**src/rtl/uart_tx.sv**
```systemverilog
// uart_tx: serialises AXI-Stream bytes into 8N1/8N2 UART frames, LSB first.
// Line output is registered so the start bit appears on the accept edge.
module uart_tx #(
  parameter int NCLKS_PER_BIT = 217,
  parameter int STOP_BITS     = 1
) (
  input  logic       clk,
  input  logic       rst_n,
  input  logic       axis_in_tvalid,
  output logic       axis_in_tready,
  input  logic [7:0] axis_in_tdata,
  output logic       tx_data,
  output logic       tx_busy,
  output logic       tx_done
);
  localparam int CW = $clog2(NCLKS_PER_BIT);

  if (NCLKS_PER_BIT < 2 || (STOP_BITS != 1 && STOP_BITS != 2)) begin : g_bad_param
    $fatal(1, "uart_tx: NCLKS_PER_BIT must be >= 2 and STOP_BITS 1 or 2");
  end

  typedef enum logic [1:0] {IDLE, START, DATA, STOP} state_t;

  state_t        state_q, state_d;
  logic [CW-1:0] cnt_q, cnt_d;
  logic [2:0]    bit_q, bit_d;
  logic          stop_q, stop_d;
  logic [7:0]    shift_q, shift_d;
  logic          tx_q, tx_d;
  logic          done_q, done_d;
  logic          bit_end;

  assign bit_end        = cnt_q == CW'(NCLKS_PER_BIT - 1);
  assign axis_in_tready = rst_n && state_q == IDLE;
  assign tx_data        = tx_q;
  assign tx_busy        = state_q != IDLE;
  assign tx_done        = done_q;

  always_comb begin
    state_d = state_q;
    cnt_d   = (state_q == IDLE || bit_end) ? '0 : cnt_q + 1'b1;
    bit_d   = bit_q;
    stop_d  = stop_q;
    shift_d = shift_q;
    tx_d    = tx_q;
    done_d  = 1'b0;
    case (state_q)
      IDLE: if (axis_in_tvalid && axis_in_tready) begin
        state_d = START;
        shift_d = axis_in_tdata;
        tx_d    = 1'b0;
      end
      START: if (bit_end) begin
        state_d = DATA;
        bit_d   = 3'd0;
        tx_d    = shift_q[0];
      end
      DATA: if (bit_end) begin
        state_d = (bit_q == 3'd7) ? STOP : DATA;
        bit_d   = bit_q + 1'b1;
        shift_d = shift_q >> 1;
        tx_d    = (bit_q == 3'd7) ? 1'b1 : shift_q[1];
        stop_d  = 1'b0;
      end
      STOP: if (bit_end) begin
        state_d = (stop_q == 1'(STOP_BITS - 1)) ? IDLE : STOP;
        done_d  = stop_q == 1'(STOP_BITS - 1);
        stop_d  = stop_q + 1'b1;
      end
      default: state_d = IDLE;
    endcase
  end

  always_ff @(posedge clk or negedge rst_n) begin
    if (!rst_n) begin
      state_q <= IDLE;
      cnt_q   <= '0;
      bit_q   <= '0;
      stop_q  <= 1'b0;
      shift_q <= '0;
      tx_q    <= 1'b1;
      done_q  <= 1'b0;
    end else begin
      state_q <= state_d;
      cnt_q   <= cnt_d;
      bit_q   <= bit_d;
      stop_q  <= stop_d;
      shift_q <= shift_d;
      tx_q    <= tx_d;
      done_q  <= done_d;
    end
  end
endmodule

```
**config.mk**
```make
export PLATFORM = asap7
export DESIGN_NAME = uart_tx
export DESIGN_NICKNAME = d
export VERILOG_FILES = /design/src/rtl/uart_tx.sv
export SDC_FILE = /design/constraint.sdc
export NUM_CORES = 1
export LEC_CHECK = 0
export BUFFER_PORTS_ARGS = -buffer_cell BUFx2_ASAP7_75t_R
export CELL_PAD_IN_SITES_DETAIL_PLACEMENT = 1
export CELL_PAD_IN_SITES_GLOBAL_PLACEMENT = 1
export CORE_MARGIN = 1
export CORE_UTILIZATION = 25
export CORNER = BC
export CTS_BUF_LIST = BUFx4_ASAP7_75t_R
export DETAILED_ROUTE_END_ITERATION = 6
export PLACE_DENSITY_LB_ADDON = 0.3
export SLEW_MARGIN = 10
export SYNTH_ARGS = -nofsm -noshare
export SYNTH_HDL_FRONTEND = slang
export SYNTH_SLANG_ARGS = --single-unit
```
**constraint.sdc**
```tcl
# times in ps, capacitances in fF
create_clock -name clk -period 175 [get_ports clk]
set_input_delay 17.5 -clock clk [delete_from_list [all_inputs] [get_ports clk]]
set_output_delay 17.5 -clock clk [all_outputs]
set_load 5 [all_outputs]
```
[Word level (Yosys, flattened, before mapping)]
Index checks and enable logic that the tools add are counted.
Word-level totals
  bits of input ports: 11
  bits in registers: 24
  output and inout port bits: 4
Operators by class
  mux-type cells: 24
  equality and inequality tests: 9
  $add $sub $neg: 3
  bitwise logic cells: 1
  reductions and logical operators: 14
Operators with widths (number)
  two-way mux 8 bit: 3
  case mux 8 bit (2 select lines): 1
  two-way mux 2 bit: 5
  two-way mux 1 bit: 9
  AND reduction 3 bit: 3
  adder 8 x 1 -> 8 bit, second input constant: 1
  equality test 8 bit, second input constant: 1
  case mux 2 bit (4 select lines): 1
  AND reduction 4 bit: 2
  nonzero test 2 bit: 4
  two-way mux 3 bit: 2
  != test 2 bit, second input constant: 3
  case mux 3 bit (2 select lines): 1
  equality test 2 bit, second input constant: 2
  adder 3 x 1 -> 3 bit, second input constant: 1
  equality test 3 bit, second input constant: 1
  case mux 1 bit (3 select lines): 1
  nonzero test 3 bit: 1
  equality test 2 x 1 -> 1 bit, second input constant: 1
  logical AND 1 bit: 2
  logical NOT 2 bit: 1
  != test 2 x 1 -> 1 bit, second input constant: 1
  case mux 1 bit (2 select lines): 1
  adder 1 bit, second input constant: 1
  2 further kinds: 2

[Longest topological paths before layout]
Gate-level depths: netlist of the first run.
  depth after elaboration: 5
  depth in mapped cells: 6
  depth with buffers taken out: 4

[Worst setup path after synthesis of the first run]
Ideal clock, no wire load.
  kind: reg2reg
  start point: reg cnt_q[0]
  end point: reg cnt_q[7]
  arrival: 159.8 ps
  path slack: 0.6 ps
  stages on the path, launching flop included: 5
  path buffers: 0
  required time: 160.4 ps
  period minus slack after synthesis: 174.4 ps
  cell sequence: DFFASRHQNx1 > OR5x1 > OR3x1 > XOR2x2 > AND2x2
On the way
  longest elaborated chain between the ends: 3
Ends and longest elaborated chain
  start: declaration: line 25  | logic [CW-1:0] cnt_q, cnt_d;
  start signal: assignment: line 85  | cnt_q <= cnt_d;
  branches (longest 2 deep; another with adder 8 x 1 -> 8 bit)
  two-way mux 8 bit *: line 41  | cnt_d = (state_q == IDLE || bit_end) ? '0 : cnt_q + 1'b1;
  net cnt_d[7]: line 25
Mark *: on every way through the listed nets, which the timed path passes.
A chain may end at the register's enable or synchronous reset.

[Worst setup path in the final report of the first run]
  start point: reg cnt_q[7]
  end point: reg bit_q[1]
On the way
  longest elaborated chain between the ends: 3
Ends and longest elaborated chain
  equality test 8 bit *: line 33  | assign bit_end = cnt_q == CW'(NCLKS_PER_BIT - 1);
  != test 2 bit (no line)
  AND reduction 3 bit (no line) *
  end signal: assignment: line 86  | bit_q <= bit_d;
  end: declaration: line 26  | logic [2:0] bit_q, bit_d;
Every way passes the cells marked *; elsewhere a longest branch is shown, timed or not.

==> results by group, run 1 <==
Run status
  – Status: finished, final reports clean

Detailed routing
  – Drt total wl: about 390 µm
  – Vias: 1492
  – Vias/cell: 5.55
  – DR WL/cell: 1.46 µm
  – # DRC: 0
  – Drt initial violations: 16
  – DR pass1 iterations: 3
  – Antenna-violating nets left: 0

Global routing
  – First-pass GRT wire length: 667 µm
  – Largest net degree at the start of global routing: 25
  – M3 Usage GRT: under 10%
  – GRT busiest layer: M2
  – Total GRT Usage: roughly 4.4%
  – M2 usage: 10.4%
  – M4 GRT Util: 1.24%
  – Overflow after GRT: 0
  – Vias in the first global route: 1458

Yosys
  – Count of cell types in the netlist: 25
  – Yosys reg bits: 24
  – Mean post-synth cell area: 0.141 µm²
  – Part of the Yosys area used for sequential elements: between 40 and 50%
  – Post-Syn Instances: 139
  – Mapped cell area: between 15 and 20 µm²
  – Yosys warnings: 1

Worst hold path
  – Hold crit path type: primary input to register
  – Hold Startpoint: axis_in_tdata[7]
  – WHS Path Cells: 3
  – Hold path endpoint: shift_q[7]$_DFFE_PN0P_

Clock tree
  – Clock Tree Root: BUFx4
  – CTS tree: built
  – Worst-Skew Late Latency: 41 ps
  – H-tree levels: 1
  – Clk sink count: 24
  – Clock Path Buffers: 2
  – CTS buffer count: 3
  – Worst-path clk slew: ~21 ps

Worst setup path
  – Endpoint class of the critical path: register
  – Worst r2r path cells: 5
  – Worst path cell trace: OR4x1, OR3x1, BUFx6f, OR3x1, AOI22x1
  – Setup CP Type: register to register
  – Cell mode on critical path: OR3x1
  – WP buf/inv: 1
  – CP startpoint kind: register
  – R2R setup slack: 0.03 ps
  – Data arrival, critical path: 203 ps
  – FF-to-FF Start: cnt_q[7]$_DFF_PN0_
  – CP required: 203 ps
  – CP max stage cell: DFFASRHQNx1
  – CP top delay family: simple AND/OR/NAND/NOR gates
  – Worst-path fanout max: 12
  – Reg2reg end: bit_q[1]$_DFFE_PN0P_
  – Critical path's largest stage delay: 46 ps

Finish
  – Fin util: 34.4%
  – Filler instances: 479
  – Most frequent cells in the layout: DFFASRHQNx1, TIEHIx1, BUFx2
  – Post-Layout Cell Count: around 270
  – Share of cells above drive strength 1: 36.1%
  – Register area: 9.10 µm²
  – Area Overhead vs Synth: 33.5%
  – Multi-input gate area: just over 9 µm²
  – Number of diodes: 0
  – Nets: 217

Power
  – Max VDD drop: 0.00427 V
  – P_sw: 214 µW
  – Switching part of the total power: 33.9%
  – Seq pwr share: 42.1%
  – Leakage power: 13.6 nW
  – Internal Power: 417 µW
  – Power Total: 632 µW
  – Clock power share: approximately 17%
  – Logic pwr share: between 40% and 50%
  – Pwr dens: around 24000 nW/µm²

Timing
  – Skew final: about 2.8 ps
  – Fmax: 5720 MHz
  – Slew HR: 81.9%
  – Tightest hold margin: 0.657 ps
  – Least-Margin Pin Slew: 57.9 ps
  – Worst setup margin: 0.0305 ps
  – Final Max Slew Viols: 0
  – Tcrit/Tclk final: between 90 and 100%
  – RSZ-0062 raised after global routing: yes
  – Final critical-path required period: 175 ps
  – Final setup fails: 0
  – Final hold vios: 0

Floorplanning
  – Die X: between 10 and 15 µm
  – Core area: 76.0 µm²
  – Die Ht: 10.9 µm
  – Starting Density: 25.7%
  – Die Area: 118 µm²
  – Row count: 32
  – Io pins: 15

Flow run
  – # Max-Cap Violations: 0

Placement
  – Detail Placement HPWL: 285 µm
  – Worst slack, placed: 0.283 ps
  – PortBufs: 14
  – Routability cong.: just over 0.5
  – Placed Cells: 251
==> kinds of logic (layout without fill, tap and decap cells) <==
logic type	Yosys count	count (layout)	share of synthesized area, %
AO/OA/AOI/OAI	33	33	18.9
other	1	24	0.223
buffers and inverters	23	66	6.85
AND/OR/NAND/NOR	55	55	25.1
XOR/XNOR	3	3	2.46
flip-flops	24	24	46.5
==> final cells by class <==
class | instances | share of cell area (%)
tap | 64 | 7.14
clock inverter | 1 | 0.223
timing repair buffer | 47 | 14.9
tie | 24 | 4.02
multi-input combinational | 91 | 35.2
clock buffer | 3 | 1.17
inverter | 15 | 2.51
sequential | 24 | 34.8
==> power groups by stage <==
stage	Combinational, mW	Clock (mW)	Sequential (mW)
global route	0.272	0.119	0.269
finish	0.256	0.109	0.266
floorplan	0.163	0	0.280
detailed placement	0.235	0	0.275
CTS	0.251	0.113	0.266
global placement	0.234	0	0.275
==> cells in the mapped netlist (all sizes together) <==
cell / instances / share of area [%]
BUF: 8 / 3.5
OR3: 7 / 3.1
NAND2: 14 / 6.3
DFFASRHQN: 24 / 46
AOI22: 1 / 0.74
AO21: 7 / 3.1
XOR2: 2 / 1.6
AOI21: 8 / 4.8
OA21: 2 / 1.0
AND3: 17 / 7.6
OR4: 5 / 2.6
XNOR2: 1 / 0.82
OR5: 1 / 0.60
TIEHI: 1 / 0.22
AO221: 1 / 0.74
OR2: 4 / 1.8
AND2: 5 / 2.2
OA211: 7 / 4.2
NOR2: 2 / 0.89
AO32: 1 / 0.60
OAI21: 5 / 3.0
INV: 15 / 3.4
OAI22: 1 / 0.74
==> how the worst max path moves through the flow <==
stage | depth (start not counted) | startpoint | to
final | 5 | cnt_q[7]$_DFF_PN0_ | bit_q[1]$_DFFE_PN0P_
after global routing | 5 | cnt_q[7]$_DFF_PN0_ | bit_q[1]$_DFFE_PN0P_
after floorplan | 4 | cnt_q[0]$_DFF_PN0_ | cnt_q[7]$_DFF_PN0_
after CTS | 5 | cnt_q[6]$_DFF_PN0_ | stop_q$_DFFE_PN0P_
after detailed placement | 5 | cnt_q[4]$_DFF_PN0_ | stop_q$_DFFE_PN0P_
after global placement | 5 | cnt_q[3]$_DFF_PN0_ | cnt_q[7]$_DFF_PN0_
==> what timing repair did <==
item	in CTS	in global routing
pin swaps	0	8
hold buffers	9	0
gates resized for setup	0	2
setup buffers	3	2
endpoints found under the setup margin	6	8
endpoints found under the hold margin	28	0
==> layer usage <==
| layer | share of wire [%] | wire, µm |
|---|---|---|
| M2 | 46 | 180 |
| M3 | 47 | 186 |
| M4 | 4.8 | 19 |
| M5 | 2.0 | 8 |
| M6 | 0 | 0 |
| M7 | 0 | 0 |
==> sequential cells by signal, summed over array words and instances, names as in the netlist <==
register,flops
stop_q,1
tx_done,1
tx_data,1
state_q,2
shift_q,8
cnt_q,8
bit_q,3
==> tightest hold or removal path, cell delays in order <==
cell and delay, ps:
BUFx2 10, BUFx2 12, AO32x1 16
==> through the flow <==
stage | area (µm²) | setup TNS [ps]
2_1_floorplan | 20.6 | 0
3_3_place_gp | 24.6 | 0
3_5_place_dp | 24.6 | 0
4_1_cts | 25.9 | 0
5_1_grt | 26.1 | -11.0
6_report | 26.1 | 0
(Power assumes the default switching activity.)
==> run 2: changes to the inputs <==
CORE_ASPECT_RATIO = 1.2   (was default)
RECOVER_POWER = 50   (was default)
==> results by group, run 2 (synthesis gave the netlist of run 1 again) <==
Detailed routing
  – Top Layer Used: M5
  – # DRC: 0 (unchanged)
  – Wl on M2: 172 µm (-4.4%)
  – Drt initial violations: 9 (-7)
  – DR pass1 iterations: 2 (-1)
  – Detail Route M4 WL: 16 µm (-16%)
  – M3 WL post-DR: 213 µm (+15%)
  – Vias: 1510 (+1.2%)
  – DR WL/cell: 1.49 µm (+2.0%)
  – Drt total wl: 411 µm (+4.3%)
  – Vias/cell: 5.49 (-1.0%)
  – Antenna-violating nets left: 0 (unchanged)

Floorplanning
  – Io pins: 15 (unchanged)
  – Row count: 35 (+9.4%)
  – Starting Density: 25.8% (about the same)
  – Die Ht: 11.7 µm (+7.8%)
  – Die Area: 118 µm² (+0.11%)
  – Die X: 10.1 µm (-7.1%)
  – Core area: 76.0 µm² (about the same)

Worst setup path
  – Data arrival, critical path: 205 ps (+2 ps)
  – End point of the critical path: bit_q[1]$_DFFE_PN0P_
  – Reg2reg end: bit_q[1]$_DFFE_PN0P_
  – FF-to-FF Start: cnt_q[3]$_DFF_PN0_
  – Worst r2r path cells: 5 (unchanged)
  – CP startpoint kind: register
  – Worst-path fanout max: 5 (-7)
  – Endpoint class of the critical path: register
  – CP required: 202 ps (about the same)
  – Setup CP Type: register to register
  – Crit path launch: cnt_q[3]$_DFF_PN0_
  – R2R setup slack: -3 ps (-3 ps)

Timing
  – Tcrit/Tclk final: 102% (+1.7 points)
  – Final Max Slew Viols: 0 (unchanged)
  – Worst setup margin: -3.00 ps (-3.03 ps)
  – RSZ-0062 raised after global routing: yes
  – Tightest hold margin: 9.62 ps (+8.97 ps)
  – Final hold vios: 0 (unchanged)
  – Skew final: 2.31 ps (-0.458 ps)
  – Final setup fails: 8 (+8)
  – Fmax: 5620 MHz (-1.7%)
  – Final critical-path required period: 178 ps (+3.03 ps)
  – Least-Margin Pin Slew: 79.3 ps (+21.5 ps)
  – Slew HR: 75.2% (-6.7 points)

Finish
  – Design area: 26.3 µm² (+0.56%)
  – Nets: 217 (unchanged)
  – Most frequent cells in the layout: DFFASRHQNx1, TIEHIx1, BUFx2
  – Filler instances: 470 (-1.9%)
  – Post-Layout Cell Count: 275 (+2.2%)
  – Number of diodes: 0 (unchanged)
  – Biggest registers after layout: cnt_q: 8 flops, shift_q: 8 flops, bit_q: 3 flops
  – Area Overhead vs Synth: 34.3%
  – Fin util: 34.6% (+0.20 points)
  – Share of cells above drive strength 1: 35.6% (-0.49 points)

Global routing
  – Vias in the first global route: 1399 (-4.0%)
  – Overflow after GRT: 0 (unchanged)
  – First-pass GRT wire length: 628 µm (-5.8%)
  – Largest net degree at the start of global routing: 25 (unchanged)
  – Total GRT Usage: 4.13% (-0.22 points)

Placement
  – Placed standard-cell area: 24.4 µm² (-0.71%)
  – Routability cong.: 0.531 (+5.4%)
  – Worst slack, placed: -2.85 ps (-3.13 ps)
  – Detail Placement HPWL: 283 µm (-0.46%)
  – Placed Cells: 253 (+0.80%)
  – PortBufs: 14 (unchanged)

Power
  – Max VDD drop: 0.00460 V (+7.7%)
  – Pwr dens: 23700 nW/µm² (-1.8%)
  – Leakage power: 13.7 nW (+0.84%)

Clock tree
  – CTS tree: built
  – Clock Path Buffers: 2 (unchanged)
  – Clock Tree Root: BUFx4
  – Clk sink count: 24 (unchanged)
  – CTS buffer count: 3 (unchanged)
  – Worst-Skew Late Latency: 41 ps (about the same)
  – H-tree levels: 1 (unchanged)
  – Worst-path clk slew: 20 ps (about the same)

Run status
  – Status: finished, violations left
  – Failing checks: negative setup slack

Worst hold path
  – Hold crit path type: primary input to register
  – Hold Startpoint: axis_in_tdata[5]

Flow run
  – # Max-Cap Violations: 0 (unchanged)
run 2: cell count changes in the layout (fill, tap and decap cells not counted):
cell,change
BUFx2,+1
BUFx3,-3
BUFx4f,+1
BUFx6f,+1
NAND2x1,+2
NAND2x2,-2
OR3x1,-1
OR3x2,+1
run 2: worst min-delay path by stage:
stage	endpoint	slack (ps)	cells after the start
4_1_cts	shift_q[7]$_DFFE_PN0P_	0.6	3
3_5_place_dp	shift_q[7]$_DFFE_PN0P_	34	2
5_1_grt	shift_q[5]$_DFFE_PN0P_	9	5
6_report	shift_q[5]$_DFFE_PN0P_	10	5
3_3_place_gp	shift_q[7]$_DFFE_PN0P_	34	2
2_1_floorplan	tx_data$_DFFE_PN1P_	-8	0
run 2: metrics by stage:
stage | power (mW) | TNS (ps)
after detailed placement | 0.498 | -6.52
after global routing | 0.646 | -45.1
after floorplan | 0.443 | 0
after global placement | 0.496 | -0.995
final | 0.624 | -10.6
after CTS | 0.615 | -17.6
run 2: routing by layer:
layer,GRT usage [%],vias up
M1,-,583
M2,9.08,879
M3,8.95,38
M4,1.23,10
M5,0.711,0
M6,0,0
M7,0,-
run 2: what timing repair did:
item                                    in CTS  in global routing
resized for setup                            1                  5
pin swaps                                    1                  8
hold buffers                                 9                  1
cloned                                       0                  2
endpoints found under the hold margin       31                  1
setup buffers                                2                  4
endpoints found under the setup margin       8                 15
run 2: where the power goes:
part / switching [mW] / leakage, nW / total [mW] / internal (mW)
logic: 0.108 / 10.7 / 0.241 / 0.133
registers: 0.0387 / 2.68 / 0.271 / 0.232
clock network: 0.0681 / 0.261 / 0.112 / 0.0435
run 2: critical path: stages, from the launching register on:
cell         delay [ps]
DFFASRHQNx1          49
OR4x1                31
OR3x2                31
BUFx6f               16
OR3x1                26
AOI22x1              12
run 2: final cells by class:
cell class / instances / area (µm²) / share of cell area [%]
clock buffers: 3 / 0.306 / 1.16
clock inverters: 1 / 0.0583 / 0.222
multi-input cells: 91 / 9.11 / 34.7
inverters: 15 / 0.656 / 2.50
tie cells: 24 / 1.05 / 3.99
repair buffers: 47 / 3.97 / 15.1
well taps: 70 / 2.04 / 7.76
flip-flops and latches: 24 / 9.10 / 34.6
==> run 3: changes to the inputs <==
ABC_AREA = 1   (was default)
BUFFER_PORTS_ARGS = default   (was -buffer_cell BUFx2_ASAP7_75t_R)
DONT_BUFFER_PORTS = 1   (was default)
RECOVER_POWER = 100   (was 50)
==> results by group, run 3 <==
Power
  – Max VDD drop: 0.00656 V (+43%)
  – Switching part of the total power: 45.7% (+11 points)
  – Internal Power: 495 µW (+21%)
  – Seq pwr share: 33.0% (-10 points)
  – P_sw: 417 µW (+94%)
  – Leakage power: 14.4 nW (+5.2%)
  – Pwr dens: 31900 nW/µm² (+35%)
  – Clock power share: 12.7% (-5.2 points)
  – Logic pwr share: 54.3% (+16 points)

Floorplanning
  – Die Ht: 12.3 µm (+5.1%)
  – Starting Density: 25.9% (+0.16 points)
  – Row count: 37 (+5.7%)
  – Die X: 10.6 µm (+5.0%)
  – Core area: 85.2 µm² (+12%)
  – Io pins: 15 (unchanged)
  – Die Area: 130 µm² (+10%)

Flow run
  – # Max-Cap Violations: 0 (unchanged)

Yosys
  – Post-synth top area share: 41.2% (-5.3 points)
  – Yosys warnings: 1 (unchanged)
  – Main combinational cell family by area after synthesis: simple AND/OR/NAND/NOR gates
  – Mean post-synth cell area: 0.140 µm² (-0.76%)
  – Synthesized-area fraction occupied by and/or/nand/nor cells: 31.9% (+6.9 points)
  – Post-synth top area cell: DFFASRHQNx1
  – Part of the Yosys area used for sequential elements: 41.2% (-5.3 points)
  – Count of cell types in the netlist: 27 (+8.0%)
  – Mapped cell area: 22.1 µm² (+13%)
  – Yosys reg bits: 24 (unchanged)
  – Ys async rst share: 100% (unchanged)
  – Post-synthesis xor/xnor area fraction: 2.90% (+0.45 points)
  – Most common cell in the netlist: NAND2x1
  – Synth top cells by count: NAND2x1, DFFASRHQNx1, INVx1, OAI21x1, NOR2x1
  – Top FF cell, synth: DFFASRHQNx1
  – Synthesized-area fraction occupied by adder cells: 0% (unchanged)
  – Synth area leaders: DFFASRHQNx1, NAND2x1, OAI21x1, NOR2x1, AOI21x1
  – Compound-Gate Fraction of Synth Area: 18.5% (-0.43 points)
  – Post-Syn Instances: 158 (+14%)

Detailed routing
  – Vias: 1499 (-0.73%)
  – Vias/cell: 5.10 (-7.1%)
  – Drt total wl: 426 µm (+3.6%)
  – DR pass1 iterations: 2 (unchanged)
  – DR WL/cell: 1.45 µm (-3.0%)
  – Antenna-violating nets left: 0 (unchanged)
  – # DRC: 0 (unchanged)
  – Drt initial violations: 25 (+16)

Run status
  – Status: finished, final reports clean

Worst setup path
  – CP startpoint kind: register
  – Data arrival, critical path: 203 ps (-3 ps)
  – Worst-path fanout max: 8 (+3)
  – Setup CP Type: register to register
  – Endpoint class of the critical path: register
  – CP required: 204 ps (+2 ps)

Finish
  – Fin util: 33.6% (-1.0 points)
  – Most frequent cells in the layout: NAND2x1, DFFASRHQNx1, TIEHIx1
  – Share of cells above drive strength 1: 29.1% (-6.5 points)
  – Post-Layout Cell Count: 294 (+6.9%)
  – Commonest non-fill, non-tap cell in the layout: NAND2x1
  – Area Overhead vs Synth: 29.5%
  – Nets: 232 (+6.9%)
  – Number of diodes: 0 (unchanged)
  – Biggest registers after layout: cnt_q: 8 flops, shift_q: 8 flops, bit_q: 3 flops

Timing
  – Tcrit/Tclk final: 99.3% (-2.4 points)
  – Final Max Slew Viols: 0 (unchanged)
  – Least-Margin Pin Slew: 72.9 ps (-6.39 ps)
  – Setup tns final: 0 ps (+10.6 ps)
  – Slew HR: 77.2% (+2.0 points)
  – RSZ-0062 raised after global routing: yes
  – Final critical-path required period: 174 ps (-4.16 ps)
  – Skew final: 2.48 ps (+0.169 ps)
  – Fmax: 5750 MHz (+2.4%)
  – Final setup fails: 0 (-8)
  – Final hold vios: 0 (unchanged)

Placement
  – PortBufs: 0 (-14)
  – Placed Cells: 265 (+4.7%)
  – Routability cong.: 0.533 (+0.36%)
  – Detail Placement HPWL: 310 µm (+9.4%)

Clock tree
  – Clock Path Buffers: 2 (unchanged)
  – CTS buffer count: 3 (unchanged)
  – Worst-path clk slew: 22 ps (+2 ps)
  – Worst-Skew Late Latency: 41 ps (about the same)
  – Clk sink count: 24 (unchanged)
  – CTS tree: built
  – H-tree levels: 1 (unchanged)
  – Clock Tree Root: BUFx4

Global routing
  – Total GRT Usage: 4.27% (+0.14 points)
  – Vias in the first global route: 1482 (+5.9%)
  – Overflow after GRT: 0 (unchanged)
  – Largest net degree at the start of global routing: 21 (-16%)
  – First-pass GRT wire length: 705 µm (+12%)

Worst hold path
  – Hold crit path type: primary input to asynchronous set/reset pin
==> run 3: cell count changes after synthesis, moves of 4 or more <==
cell	delta
NAND2x1	+16
NOR2x1	+13
OR4x1	-5
OR3x1	-5
OAI21x1	+11
AND3x1	-16
INVx2	+4
NOR3x1	+5
OA211x2	-6
==> run 3: area by class of cell <==
| cell class | instances | area, µm² |
|---|---|---|
| Clock buffer | 3 | 0.306 |
| Sequential cell | 24 | 9.10 |
| Inverter | 20 | 0.933 |
| Multi-Input combinational cell | 110 | 11.8 |
| Tie cell | 24 | 1.05 |
| Timing Repair Buffer | 38 | 3.21 |
| Clock inverter | 1 | 0.0729 |
| Tap cell | 74 | 2.16 |
| Fill cell | 521 | 56.6 |
==> run 3: power groups by stage <==
stage | combinational (mW) | clock [mW] | sequential (mW)
after floorplan | 0.389 | 0 | 0.308
after global placement | 0.445 | 0 | 0.315
after detailed placement | 0.446 | 0 | 0.316
after CTS | 0.496 | 0.117 | 0.302
after global routing | 0.520 | 0.124 | 0.305
final | 0.495 | 0.116 | 0.301
==> run 3: worst max-delay path, cell delays in order (launching register included) <==
cell and delay (ps):
DFFASRHQNx1 49, BUFx3 19, AND4x1 40, BUFx6f 23, NAND2x1 7, BUFx2 15, OAI21x1 5
==> run 3: kinds of logic after synthesis <==
| family | count (synthesis) |
|---|---|
| xor gates and xnor gates | 4 |
| DFF | 24 |
| other | 1 |
| and+or+nand+nor | 69 |
| AOI/OAI and AO/OA | 37 |
| buffers and inverters | 23 |
==> run 3: what timing repair did <==
| item | in CTS | in global routing |
|---|---|---|
| setup buffers | 4 | 0 |
| pin swaps | 0 | 0 |
| hold buffers | 20 | 1 |
| hold endpoints to repair | 32 | 1 |
| resized for setup | 0 | 1 |
| setup endpoints to repair | 1 | 2 |
==> run 3: final timing paths <==
path | start | endpoint | slack, ps | cells after the start
hold / removal | rst_n | cnt_q[5]$_DFF_PN0_ | 7 | 3
setup / recovery | state_q[0]$_DFFE_PN0P_ | shift_q[7]$_DFFE_PN0P_ | 1 | 6
min in group clk | axis_in_tdata[2] | shift_q[2]$_DFFE_PN0P_ | 10 | 5
max in group asynchronous | rst_n | cnt_q[0]$_DFF_PN0_ | 120 | 4
setup reg to reg | state_q[0]$_DFFE_PN0P_ | shift_q[7]$_DFFE_PN0P_ | 1 | 6
hold reg to reg | shift_q[7]$_DFFE_PN0P_ | shift_q[7]$_DFFE_PN0P_ | 41 | 1
==> run 3: routing by layer <==
metal / track usage (%) / vias to the layer above / wire, µm
M7: 0 / - / 0
M6: 0 / 0 / 0
M1: - / 601 / -
M4: 1.13 / 7 / 16
M5: 0.839 / 0 / 6
M3: 8.81 / 28 / 217
M2: 9.90 / 863 / 186
==> run 3: through the flow <==
| stage | instance area [µm²] | power, mW | worst slack (ps) | hold slack, ps |
|---|---|---|---|---|
| after floorplan | 23.1 | 0.697 | 0.564 | -8.29 |
| after global placement | 26.3 | 0.760 | 10.5 | -0.682 |
| after detailed placement | 26.3 | 0.762 | 9.30 | 1.11 |
| after CTS | 28.5 | 0.915 | 3.78 | 0.0496 |
| after global routing | 28.6 | 0.949 | -0.460 | 8.71 |
| final | 28.6 | 0.913 | 1.16 | 7.42 |
